**src/rtl/mult_pkg.sv**
```systemverilog
// Shared types and constants for the sequential shift-add multiplier.
package mult_pkg;

   typedef enum logic [1:0] {
      IDLE = 2'b00,
      RUN  = 2'b01,
      DONE = 2'b10
   } mult_state_t;

   localparam int MULT_WIDTH = 32;
   localparam int MULT_CNT_W = $clog2(MULT_WIDTH);

endpackage

```
**src/rtl/zero.sv**
```systemverilog
// Cascade zero detector: walks the vector MSB to LSB and reports all-zero.
module zero #(
   parameter int WIDTH = 32
) (
   input  logic [0:WIDTH-1] data_i,
   output logic             zero_o
);

   logic allZero;

   always_comb begin
      allZero = 1'b1;
      for (int i = 0; i < WIDTH; i++) begin
         allZero = allZero & ~data_i[i];
      end
   end

   assign zero_o = allZero;

endmodule

```
**src/rtl/mult_seq.sv**
```systemverilog
// Sequential shift-add multiplier, one multiplier bit per clock with early exit
// once the remaining multiplier bits are all zero.
module mult_seq
   import mult_pkg::*;
#(
   parameter int WIDTH = MULT_WIDTH
) (
   input  logic                 clk,
   input  logic                 reset,
   input  logic                 start,
   input  logic                 signed_op,
   input  logic [0:WIDTH-1]     a,
   input  logic [0:WIDTH-1]     b,
   output logic                 busy,
   output logic                 stall,
   output logic                 done,
   output logic [0:2*WIDTH-1]   product
);

   localparam int CW = $clog2(WIDTH);

   mult_state_t state_q, state_d;

   logic [0:2*WIDTH-1] acc_q, acc_d;
   logic [0:2*WIDTH-1] mcand_q, mcand_d;
   logic [0:WIDTH-1]   mplier_q, mplier_d;
   logic [0:CW-1]      count_q, count_d;
   logic               neg_q, neg_d;
   logic [0:2*WIDTH-1] product_q, product_d;
   logic               busy_q, busy_d;
   logic               done_q, done_d;

   logic [0:WIDTH-1]   magA, magB;
   logic [0:WIDTH-1]   mplierShift;
   logic [0:2*WIDTH-1] accNext;
   logic               mplierZero;

   assign mplierShift = mplier_q >> 1;

   zero #(.WIDTH(WIDTH)) uZero (
      .data_i (mplierShift),
      .zero_o (mplierZero)
   );

   always_ff @(posedge clk or posedge reset) begin
      if (reset) begin
         state_q   <= IDLE;
         acc_q     <= '0;
         mcand_q   <= '0;
         mplier_q  <= '0;
         count_q   <= '0;
         neg_q     <= 1'b0;
         product_q <= '0;
         busy_q    <= 1'b0;
         done_q    <= 1'b0;
      end else begin
         state_q   <= state_d;
         acc_q     <= acc_d;
         mcand_q   <= mcand_d;
         mplier_q  <= mplier_d;
         count_q   <= count_d;
         neg_q     <= neg_d;
         product_q <= product_d;
         busy_q    <= busy_d;
         done_q    <= done_d;
      end
   end

   // Next-state and datapath; bit 0 is the MSB, so the sign is a[0].
   always_comb begin
      state_d   = state_q;
      acc_d     = acc_q;
      mcand_d   = mcand_q;
      mplier_d  = mplier_q;
      count_d   = count_q;
      neg_d     = neg_q;
      product_d = product_q;
      magA      = (signed_op && a[0]) ? (~a + 1'b1) : a;
      magB      = (signed_op && b[0]) ? (~b + 1'b1) : b;
      accNext   = mplier_q[WIDTH-1] ? (acc_q + mcand_q) : acc_q;
      case (state_q)
         IDLE: begin
            if (start) begin
               mcand_d  = {{WIDTH{1'b0}}, magA};
               mplier_d = magB;
               acc_d    = '0;
               neg_d    = signed_op & (a[0] ^ b[0]);
               count_d  = '0;
               if (magB == '0) begin
                  state_d   = DONE;
                  product_d = '0;
               end else begin
                  state_d = RUN;
               end
            end
         end
         RUN: begin
            acc_d    = accNext;
            mcand_d  = mcand_q << 1;
            mplier_d = mplierShift;
            count_d  = count_q + CW'(1);
            if (mplierZero || (count_q == CW'(WIDTH - 1))) begin
               state_d   = DONE;
               product_d = neg_q ? (~accNext + 1'b1) : accNext;
            end
         end
         DONE: begin
            state_d = IDLE;
         end
         default: begin
            state_d = IDLE;
         end
      endcase
   end

   always_comb begin
      busy_d = (state_d != IDLE);
      done_d = (state_d == DONE);
      stall  = busy_q | (start & (state_q == IDLE));
   end

   assign busy    = busy_q;
   assign done    = done_q;
   assign product = product_q;

endmodule

```
**config.mk**
```make
export PLATFORM = asap7
export DESIGN_NAME = mult_seq
export DESIGN_NICKNAME = d
export VERILOG_FILES = /design/src/rtl/mult_pkg.sv /design/src/rtl/zero.sv /design/src/rtl/mult_seq.sv
export SDC_FILE = /design/constraint.sdc
export NUM_CORES = 1
export LEC_CHECK = 0
export ABC_AREA = 1
export BUFFER_PORTS_ARGS = -buffer_cell BUFx2_ASAP7_75t_R
export CORE_MARGIN = 2
export CORE_UTILIZATION = 40
export CORNER = WC
export DETAILED_ROUTE_END_ITERATION = 6
export SLEW_MARGIN = 30
export SYNTH_ARGS = -nofsm -noshare
export SYNTH_HDL_FRONTEND = slang
export SYNTH_HIERARCHICAL = 1
export SYNTH_MINIMUM_KEEP_SIZE = 0
export SYNTH_SLANG_ARGS = --single-unit
```
**constraint.sdc**
```tcl
# times in ps, capacitances in fF
create_clock -name clk -period 1650 [get_ports clk]
set_clock_uncertainty 15 [all_clocks]
set_input_delay 82.5 -clock clk [delete_from_list [all_inputs] [get_ports clk]]
set_output_delay 82.5 -clock clk [all_outputs]
set_load 1 [all_outputs]
```
==> flow_summary.yaml, run 1 <==
status:
  status: "completed"
pwr:
  ir_drop_mv: 1.30
  p_leak_nw: 3570
  powerDensity_mw_per_mm2: 3840
  power_w: 0.00142
place:
  pre_cts_ws_ps: 689
  numPortBuffers: 134
  gp_congestion: 0.586
  hpwl_um: 6710
global_route:
  grt_pass1_vias: 21500
  grt_max_degree: 96
  track_usage_pct: 8.76
  grt_overflow_total: 0
  grt_pass1_wl_um: 12400
setup_path:
  start_kind: "flip-flop"
  crit_path_cell_trace: "INVx1 > FAx1 > INVx1 > NAND2x1 > NOR2x1 > NAND3x1 > AOI21x1 > OAI21x1 > XNOR2x1 > OAI21x1 > NOR2x1 > NAND2x1 > NOR2x1 > NAND2x2 > OAI21x1 > NAND2x2 > NOR2x1 > AND2x2 > OAI21x1"
  cpMaxStageDelayCell: "DFFASRHQNx1"
  cp.required_ps: 1725
  max_stage_delay_ps: 113
  crit_type: "flip-flop to flip-flop"
  crit_fanout: 4
  arrival_ps: 992
  endpoint_kind: "flip-flop"
detailed_routing:
  drc_errors: 0
  first_pass_iters: 6
  final_antenna_net_count: 0
  drt_iter0_drc: 396
  vias: 24600
  wire_per_inst_um: 2.44
  viasPerCell: 7.23
  drt-total-wl_um: 8300
sta:
  fin_ws_ps: 733
  slew_headroom_pct: 33.3
  setup_viol: 0
  worst_pin_slew_ps: 213
  rsz0062_at_grt: "false"
  hold_violations: 0
  setup_tns_ps: 0
  slew_viol_final: 0
  fmax_ghz: 1.09
  post-route-period-util_pct: 55.5
  fin_crit_ps: 917
final_layout:
  antenna_cells: 0
  drive_above_1_share_pct: 20.0
  layout_commonest_cell: "INVx1"
  nets: 3195
  final_cell_mix: "INVx1 (529), NOR2x1 (366), NAND2x1 (287)"
  syn_to_final_growth_pct: 8.19
cts:
  cts_tree: "done"
  h-tree-depth: 1
  clk_latency_ps: 129
  cts_buffer_depth: 3
  clk_pin_slew_ps: 26
  cts-resized-gates: 0
  cts_inserted_buffers: 17
  clockRootBuffer: "BUFx8"
  clkSinkCount: 233
synthesis:
  synth_seq_cells: 233
  synth_seq_area_share_pct: 25.9
  synthArstFlopShare_pct: 100
  netlist_area_um2: 341
  ys.warnings.count: 33
  synth.distinct_cells: 44
  synth_area_leaders: "DFFASRHQNx1 (26%), NOR2x1 (9.4%), OAI21x1 (7.4%), NAND2x1 (7.4%), XOR2x2 (7.0%)"
  synth.largest_area_cell: "DFFASRHQNx1"
  synth_area_per_cell_um2: 0.118
  synth_ff_type: "DFFASRHQNx1"
  synthCells: 2875
  synth_top_cell_area_share_pct: 25.9
floorplan:
  rows: 107
  die_x_um: 33.2
  core_um2: 841
  start_util_pct: 40.5
  die_h_um: 33.2
  ioPinCount: 135
  dieArea_mm2: 0.00110
hold_path:
  hold_class: "primary input to async pin"
flow_run:
  cap_violations: 0
==> report_power, final <==
| group | leakage [nW] | internal [W] | switching (W) |
|---|---|---|---|
| clock network | 144 | 0.0000626 | 0.0000541 |
| logic | 2900 | 0.000417 | 0.000595 |
| registers | 525 | 0.000213 | 0.0000701 |
| total | 3570 | 0.000692 | 0.000720 |
==> critical path, delay by kind of cell (launching register included) <==
kind | cells | cell delay (ps)
fa+ha+maj | 1 | 60
xor+xnor | 1 | 28
simple gates | 10 | 366
flops | 1 | 113
buf+inv | 2 | 84
compound gates | 5 | 204
==> flip-flops by register name, indices dropped and copies added, names as in the netlist <==
| name | flops |
|---|---|
| mplier_q | 32 |
| mcand_q | 64 |
| acc_q | 64 |
| done | 1 |
| count_q | 5 |
| product | 64 |
| state_q | 1 |
| neg_q | 1 |
| busy | 1 |
==> metal layers <==
metal	wire [um]	up-vias	share of wire, %	GRT usage [%]
M1	-	9394	-	-
M7	0	-	0	0
M3	3790	1223	46	16.7
M6	0	0	0	0
M4	869	90	10	2.25
M5	115	0	1.4	0.997
M2	3530	13900	42	22.7
==> synthesized netlist by cell type (5+ instances only) <==
library cell,n
XNOR2x1,11
OR2x2,7
BUFx6f,9
INVx1,534
NAND2x1,287
BUFx3,21
INVx2,11
XNOR2x2,52
AND4x1,8
NOR2x2,18
OAI21x1,216
OA21x2,26
BUFx4f,5
NOR2x1,366
AND3x1,84
NOR3x1,15
AO32x1,82
MAJx2,20
AOI21x1,194
DFFASRHQNx1,233
OAI22x1,71
AOI22x1,5
NAND2x2,18
BUFx2,148
AO21x1,80
XOR2x2,149
AO221x1,48
NAND3x1,36
AND2x2,98
==> worst paths after layout <==
check                            start  depth (start not counted)      endpoint  slack [ps]
min in group clk                 a[31]                          3   mcand_q[63]           8
max in group asynchronous        reset                          7   product[18]        1232
setup / recovery           mcand_q[62]                         19    product[4]         733
hold reg to reg            product[18]                          1   product[18]          67
setup reg to reg           mcand_q[62]                         19    product[4]         733
hold / removal                   reset                          3  mplier_q[28]           2
==> area by class of cell <==
class / instances / area (um2)
Multi-Input combinational cell: 1910 / 213
Tap cell: 268 / 7.81
Clock buffer: 22 / 6.04
Timing Repair Buffer: 184 / 17.6
Sequential cell: 233 / 88.3
Tie cell: 234 / 10.2
Fill cell: 4611 / 472
Inverter: 546 / 24.3
Clock inverter: 8 / 0.816
==> logic make-up (layout without fill, tap and decap cells) <==
logic type               count (synthesis)  after routing  share of synthesized area [%]
other                                    2            234                         0.0257
AO/OA/AOI/OAI                          728            728                           25.3
XOR/XNOR                               216            216                           10.2
buffers and inverters                  730            760                           11.4
flip-flops                             233            233                           25.9
adder cells (fa/ha/maj)                 21             21                          0.831
AND/OR/NAND/NOR                        945            945                           26.3
==> repair_timing <==
action | 4_1_cts | 5_1_grt
setup buffers | 0 | 0
hold buffers | 9 | 0
endpoints found under the hold margin | 49 | 0
==> through the flow <==
| step | hold WS [ps] | instance area (um2) | utilization [%] | std cells |
|---|---|---|---|---|
| finish | 2.34 | 368 | 43.8 | 3405 |
| detailed placement | 67.9 | 357 | 42.5 | 3352 |
| floorplan | 63.7 | 351 | - | 3107 |
| CTS | 0.136 | 365 | 43.4 | 3391 |
| global route | 0.701 | 368 | 43.8 | 3405 |
| global placement | 67.5 | 356 | 42.3 | 3347 |
No activity file was read; power rests on OpenSTA's default activity.
==> inputs of run 2 (changes only) <==
==> constraint.sdc (replaced) <==
# times in ps, capacitances in fF
create_clock -name clk -period 930 [get_ports clk]
set_clock_uncertainty 15 [all_clocks]
set_input_delay 46.5 -clock clk [delete_from_list [all_inputs] [get_ports clk]]
set_output_delay 46.5 -clock clk [all_outputs]
set_load 1 [all_outputs]
==> run 2 against run 1 <==
Clock power rose by 69%. Core utilization rose by 1.1 points. Count of clock-buffer cells in the layout did not move. Sequential power rose by 71%. Critical path depth fell by 3. Cell area rose by 2.5%. First-iteration DRC count rose by 33%. Combinational power rose by 82%. Die area did not move. Fmax rose by 3.0%. Via count rose by 3.8%.
==> flow_summary.yaml, run 2 (synthesized netlist as in run 1, its figures left out) <==
setup_path:
  start_kind: "flip-flop"
  crit_path_cell_trace: "XNOR2x1 > NOR2x2 > AOI21x1 > OAI21x1 > AOI21x1 > INVx1 > AOI21x1 > XOR2x1 > AOI21x1 > NAND2x1 > NOR2x1 > NAND3x1 > OAI21x1 > NAND2x1 > XOR2x2 > OAI21x1"
  arrival_ps: 958
  crit_type: "flip-flop to flip-flop"
  endpoint_kind: "flip-flop"
  r2r-end: "product[13]"
  reg2reg_slack_ps: 40
  max_stage_delay_ps: 137
  r2r_start: "acc_q[57]"
  path_common_cell: "AOI21x1"
  cpMaxStageDelayCell: "DFFASRHQNx1"
  cp_num_buf_inv: 1
  r2r_cells: 16
  cp_top_family: "compound AO/OA/AOI/OAI gates"
  crit_fanout: 6
  cp.required_ps: 998
floorplan:
  ioPinCount: 135
  start_util_pct: 40.5
  dieArea_mm2: 0.00110
  die_h_um: 33.2
  core_um2: 841
  rows: 107
  die_x_um: 33.2
cts:
  cts_inserted_buffers: 17
  clk_pin_slew_ps: 23
  cts_tree: "done"
  clockRootBuffer: "BUFx8"
  clk_latency_ps: 125
  h-tree-depth: 1
  cts_buffer_depth: 3
  clkSinkCount: 233
global_route:
  grt_max_degree: 84
  grt_pass1_vias: 22100
  grt_overflow_total: 0
  track_usage_pct: 9.18
  grt_pass1_wl_um: 12900
sta:
  slew_headroom_pct: 34.0
  setup_tns_ps: 0
  fin_ws_ps: 40.3
  fmax_ghz: 1.12
  hold_violations: 0
  rsz0062_at_grt: "false"
  post-route-period-util_pct: 95.7
  setup_viol: 0
  worst_pin_slew_ps: 211
  slew_viol_final: 0
  fin_crit_ps: 890
detailed_routing:
  vias: 25500
  first_pass_iters: 4
  final_antenna_net_count: 0
  drc_errors: 0
  drt-total-wl_um: 8670
  wire_per_inst_um: 2.44
  drt_iter0_drc: 528
  viasPerCell: 7.19
pwr:
  p_leak_nw: 3660
  ir_drop_mv: 2.32
  powerDensity_mw_per_mm2: 6720
final_layout:
  drive_above_1_share_pct: 23.5
  final_cell_mix: "INVx1 (529), NOR2x1 (366), BUFx2 (305)"
  regArea_um2: 88.3
  final_cells: 3551
  layout_commonest_cell: "INVx1"
  multi_input_area_um2: 213
  antenna_cells: 0
  nets: 3342
  n_fill_cell: 4509
  syn_to_final_growth_pct: 10.9
place:
  post-place-cells: 3415
  hpwl_um: 7010
  pre_cts_ws_ps: 29.6
  gp_congestion: 0.606
  numPortBuffers: 134
flow_run:
  cap_violations: 0
hold_path:
  hold_class: "primary input to async pin"
status:
  status: "completed"
-- run 2: final cells by class --
class                           instances  share of cell area [%]
Multi-Input combinational cell       1910                    56.5
Sequential cell                       233                    23.4
Timing Repair Buffer                  331                    7.14
Inverter                              546                    6.44
Tie cell                              234                    2.71
Tap cell                              268                    2.07
Clock buffer                           22                    1.55
Clock inverter                          7                   0.216
-- run 2: repair_timing --
action / in CTS / in global routing
resized for setup: 0 / 0
setup buffers: 0 / 6
endpoints found under the setup margin: 0 / 2
hold endpoints to repair: 159 / 0
hold buffers: 96 / 0
-- run 2: power by group --
part           switching (W)  internal, W  leakage, nW  total, W
logic                0.00109     0.000760         3000   0.00186
registers           0.000106     0.000377          525  0.000484
clock network      0.0000921     0.000106          135  0.000198
total                0.00129      0.00124         3660   0.00254
-- run 2: stage by stage --
| step | hold slack (ps) | area (um2) | power, W | util [%] |
|---|---|---|---|---|
| 2_1_floorplan | 42.2 | 351 | 0.00209 | - |
| 3_3_place_gp | 68.4 | 361 | 0.00231 | 42.9 |
| 3_5_place_dp | 49.2 | 362 | 0.00232 | 43.1 |
| 4_1_cts | 0.0536 | 376 | 0.00253 | 44.7 |
| 5_1_grt | 0.296 | 378 | 0.00265 | 44.9 |
| 6_report | 4.75 | 378 | 0.00254 | 44.9 |
-- run 2: worst max path at each step --
stage / slack [ps] / cells past startpoint / startpoint / endpoint
after floorplan: 125 / 21 / mcand_q[62] / product[8]
after global placement: 36 / 18 / mcand_q[63] / product[3]
after detailed placement: 30 / 18 / mcand_q[63] / product[3]
after CTS: 25 / 18 / mcand_q[63] / product[3]
after global routing: 2 / 16 / acc_q[57] / product[13]
final: 40 / 16 / acc_q[57] / product[13]
-- run 2: worst register-to-register path, delay by kind of cell (launching register included) --
family,cells,stage delay (ps)
buffers and inverters,1,37
xor gates and xnor gates,3,173
DFF,1,137
AOI/OAI and AO/OA,7,260
and+or+nand+nor,5,227
-- run 2: layer usage --
layer	vias to the layer above	routed length [um]	track usage, %
M7	-	0	0
M6	0	0	0
M5	2	134	1.03
M4	69	914	2.47
M3	1329	3920	17.1
M2	14500	3700	24.1
M1	9688	-	-
==> inputs of run 3 (changes only) <==
--- a/config.mk
+++ b/config.mk
@@ -7,10 +7,12 @@
 export LEC_CHECK = 0
 export ABC_AREA = 1
 export BUFFER_PORTS_ARGS = -buffer_cell BUFx2_ASAP7_75t_R
-export CORE_MARGIN = 2
+export CORE_MARGIN = 1
 export CORE_UTILIZATION = 40
 export CORNER = WC
 export DETAILED_ROUTE_END_ITERATION = 6
+export GPL_ROUTABILITY_DRIVEN = 0
+export PLACE_DENSITY = 0.54
 export SLEW_MARGIN = 30
 export SYNTH_ARGS = -nofsm -noshare
 export SYNTH_HDL_FRONTEND = slang
==> run 3 against run 2 <==
Fmax hardly changed. Critical endpoint is now product[3]. Power is 1.1% higher. Combinational power hardly changed. The run now ends with negative hold slack unresolved. Core utilization increased by 0.32 points. Cell count grew 0.56%. Sequential share of layout area shrank 0.16 points.
==> flow_summary.yaml, run 3 (synthesized netlist as in run 1, its figures left out) <==
cts:
  clockRootBuffer: "BUFx8"
  h-tree-depth: 1
  clkSinkCount: 233
  clk_latency_ps: 131
  cts_tree: "done"
  cts_buffer_depth: 3
  cts_inserted_buffers: 17
  clk_pin_slew_ps: 21
final_layout:
  nets: 3361
  layout_commonest_cell: "INVx1"
  stdcell_area_um2: 380
  final_cell_mix: "INVx1 (529), NOR2x1 (366), BUFx2 (315)"
  final_cells: 3571
  antenna_cells: 0
  drive_above_1_share_pct: 24.0
  syn_to_final_growth_pct: 11.7
pwr:
  clock_power_share_pct: 7.9
  p_leak_nw: 3720
  p_sw_share_pct: 51.0
  seq_power_share_pct: 18.9
  ir_drop_mv: 1.83
  powerDensity_mw_per_mm2: 6750
  power.internal_w: 0.00125
  pwr-share-comb_pct: 73.2
  switching_power_w: 0.00131
setup_path:
  crit_fanout: 7
  endpoint_kind: "flip-flop"
  crit_type: "flip-flop to flip-flop"
  critPathLaunch: "acc_q[58]"
  max_stage_delay_ps: 137
  r2r_start: "acc_q[58]"
  crit_path_cell_trace: "XNOR2x1 > NOR2x2 > AOI21x1 > OAI21x1 > AOI21x1 > INVx1 > AOI21x1 > OAI21x1 > OAI21x1 > OAI21x1 > AND2x2 > NAND2x1 > NOR3x1 > AOI21x1 > NOR2x1 > AND2x2 > OAI21x1"
  cp_num_buf_inv: 1
  path_common_cell: "OAI21x1"
  arrival_ps: 966
  cpMaxStageDelayCell: "DFFASRHQNx1"
  cp_top_family: "compound AO/OA/AOI/OAI gates"
  cp.required_ps: 1006
  start_kind: "flip-flop"
place:
  hpwl_um: 7290
  pre_cts_ws_ps: 21.2
  numPortBuffers: 134
  post_dp_cell_area_um2: 362
  post-place-cells: 3413
sta:
  fmax_ghz: 1.12
  slew_viol_final: 0
  worst_pin_slew_ps: 214
  rsz0062_at_grt: "false"
  slew_headroom_pct: 33.1
  hold_slack_ps: -0.329
  fin_ws_ps: 40.2
  setup_viol: 0
  setup_tns_ps: 0
  post-route-period-util_pct: 95.7
  fin_crit_ps: 890
  hold_violations: 1
detailed_routing:
  wire_per_inst_um: 2.50
  drt-total-wl_um: 8920
  drt_iter0_drc: 569
  drc_errors: 0
  first_pass_iters: 4
  final_antenna_net_count: 0
  vias: 25600
  viasPerCell: 7.18
floorplan:
  die_x_um: 31.2
  dieArea_um2: 972
  die_h_um: 31.2
  start_util_pct: 40.5
  ioPinCount: 135
  core_um2: 841
  rows: 107
global_route:
  grt_pass1_vias: 23000
  track_usage_pct: 10.9
  grt_max_degree: 73
  grt_overflow_total: 0
  grt_pass1_wl_um: 13300
status:
  status: "complete, but fails checks"
  violations: "negative hold slack"
hold_path:
  hold_class: "primary input to flip-flop"
  min-delay-start: "signed_op"
flow_run:
  cap_violations: 0
## run 3: cell types whose count changed in the layout (fill, tap and decap cells not counted), sizes merged
cell / previous run / this run
INV: 552 / 550
BUF: 353 / 375
## run 3: through the flow
stage          total power, W  util (%)  hold WS (ps)
2_1_floorplan         0.00209         -          42.2
3_3_place_gp          0.00231      42.8          68.0
3_5_place_dp          0.00233      43.0          68.2
4_1_cts               0.00255      44.8         0.323
5_1_grt               0.00267      45.2          1.36
6_report              0.00257      45.2        -0.329
## run 3: routing by layer
metal	global-route usage (%)	wire length [um]
M7	0	0
M2	28.6	3840
M3	21.0	4130
M4	2.45	833
M6	0	0
M5	1.22	122
## run 3: layout make-up
type	instances	area [um2]
flip-flops and latches	233	88.3
well taps	268	7.81
clock inverters	5	0.787
tie cells	234	10.2
fillers	4503	460
inverters	546	24.3
repair buffers	350	29.4
clock buffers	25	6.17
multi-input cells	1910	213
## run 3: repair_timing
action / CTS / global route
setup buffers: 0 / 4
hold buffers: 112 / 0
endpoints found under the hold margin: 126 / 0
setup endpoints to repair: 0 / 1
## run 3: worst paths after layout
kind | endpoint | slack [ps] | depth (start not counted)
max | product[3] | 40 | 17
min | neg_q | -0.3 | 3
max in group asynchronous | product[47] | 682 | 9
max reg2reg | product[3] | 40 | 17
min in group asynchronous | mcand_q[2] | 24 | 6
min reg2reg | product[20] | 69 | 1
## run 3: tightest hold or removal path: cells and delay by family
| family | cells | cell delay, ps |
|---|---|---|
| AO/OA/AOI/OAI | 1 | 32 |
| buffers and inverters | 1 | 40 |
| AND/OR/NAND/NOR | 1 | 43 |
## run 3: power groups by stage
stage	combinational (W)	sequential (W)	clock [W]
floorplan	0.00163	0.000468	0
global placement	0.00183	0.000486	0
detailed placement	0.00184	0.000488	0
CTS	0.00186	0.000484	0.000207
global route	0.00197	0.000492	0.000215
finish	0.00188	0.000485	0.000203
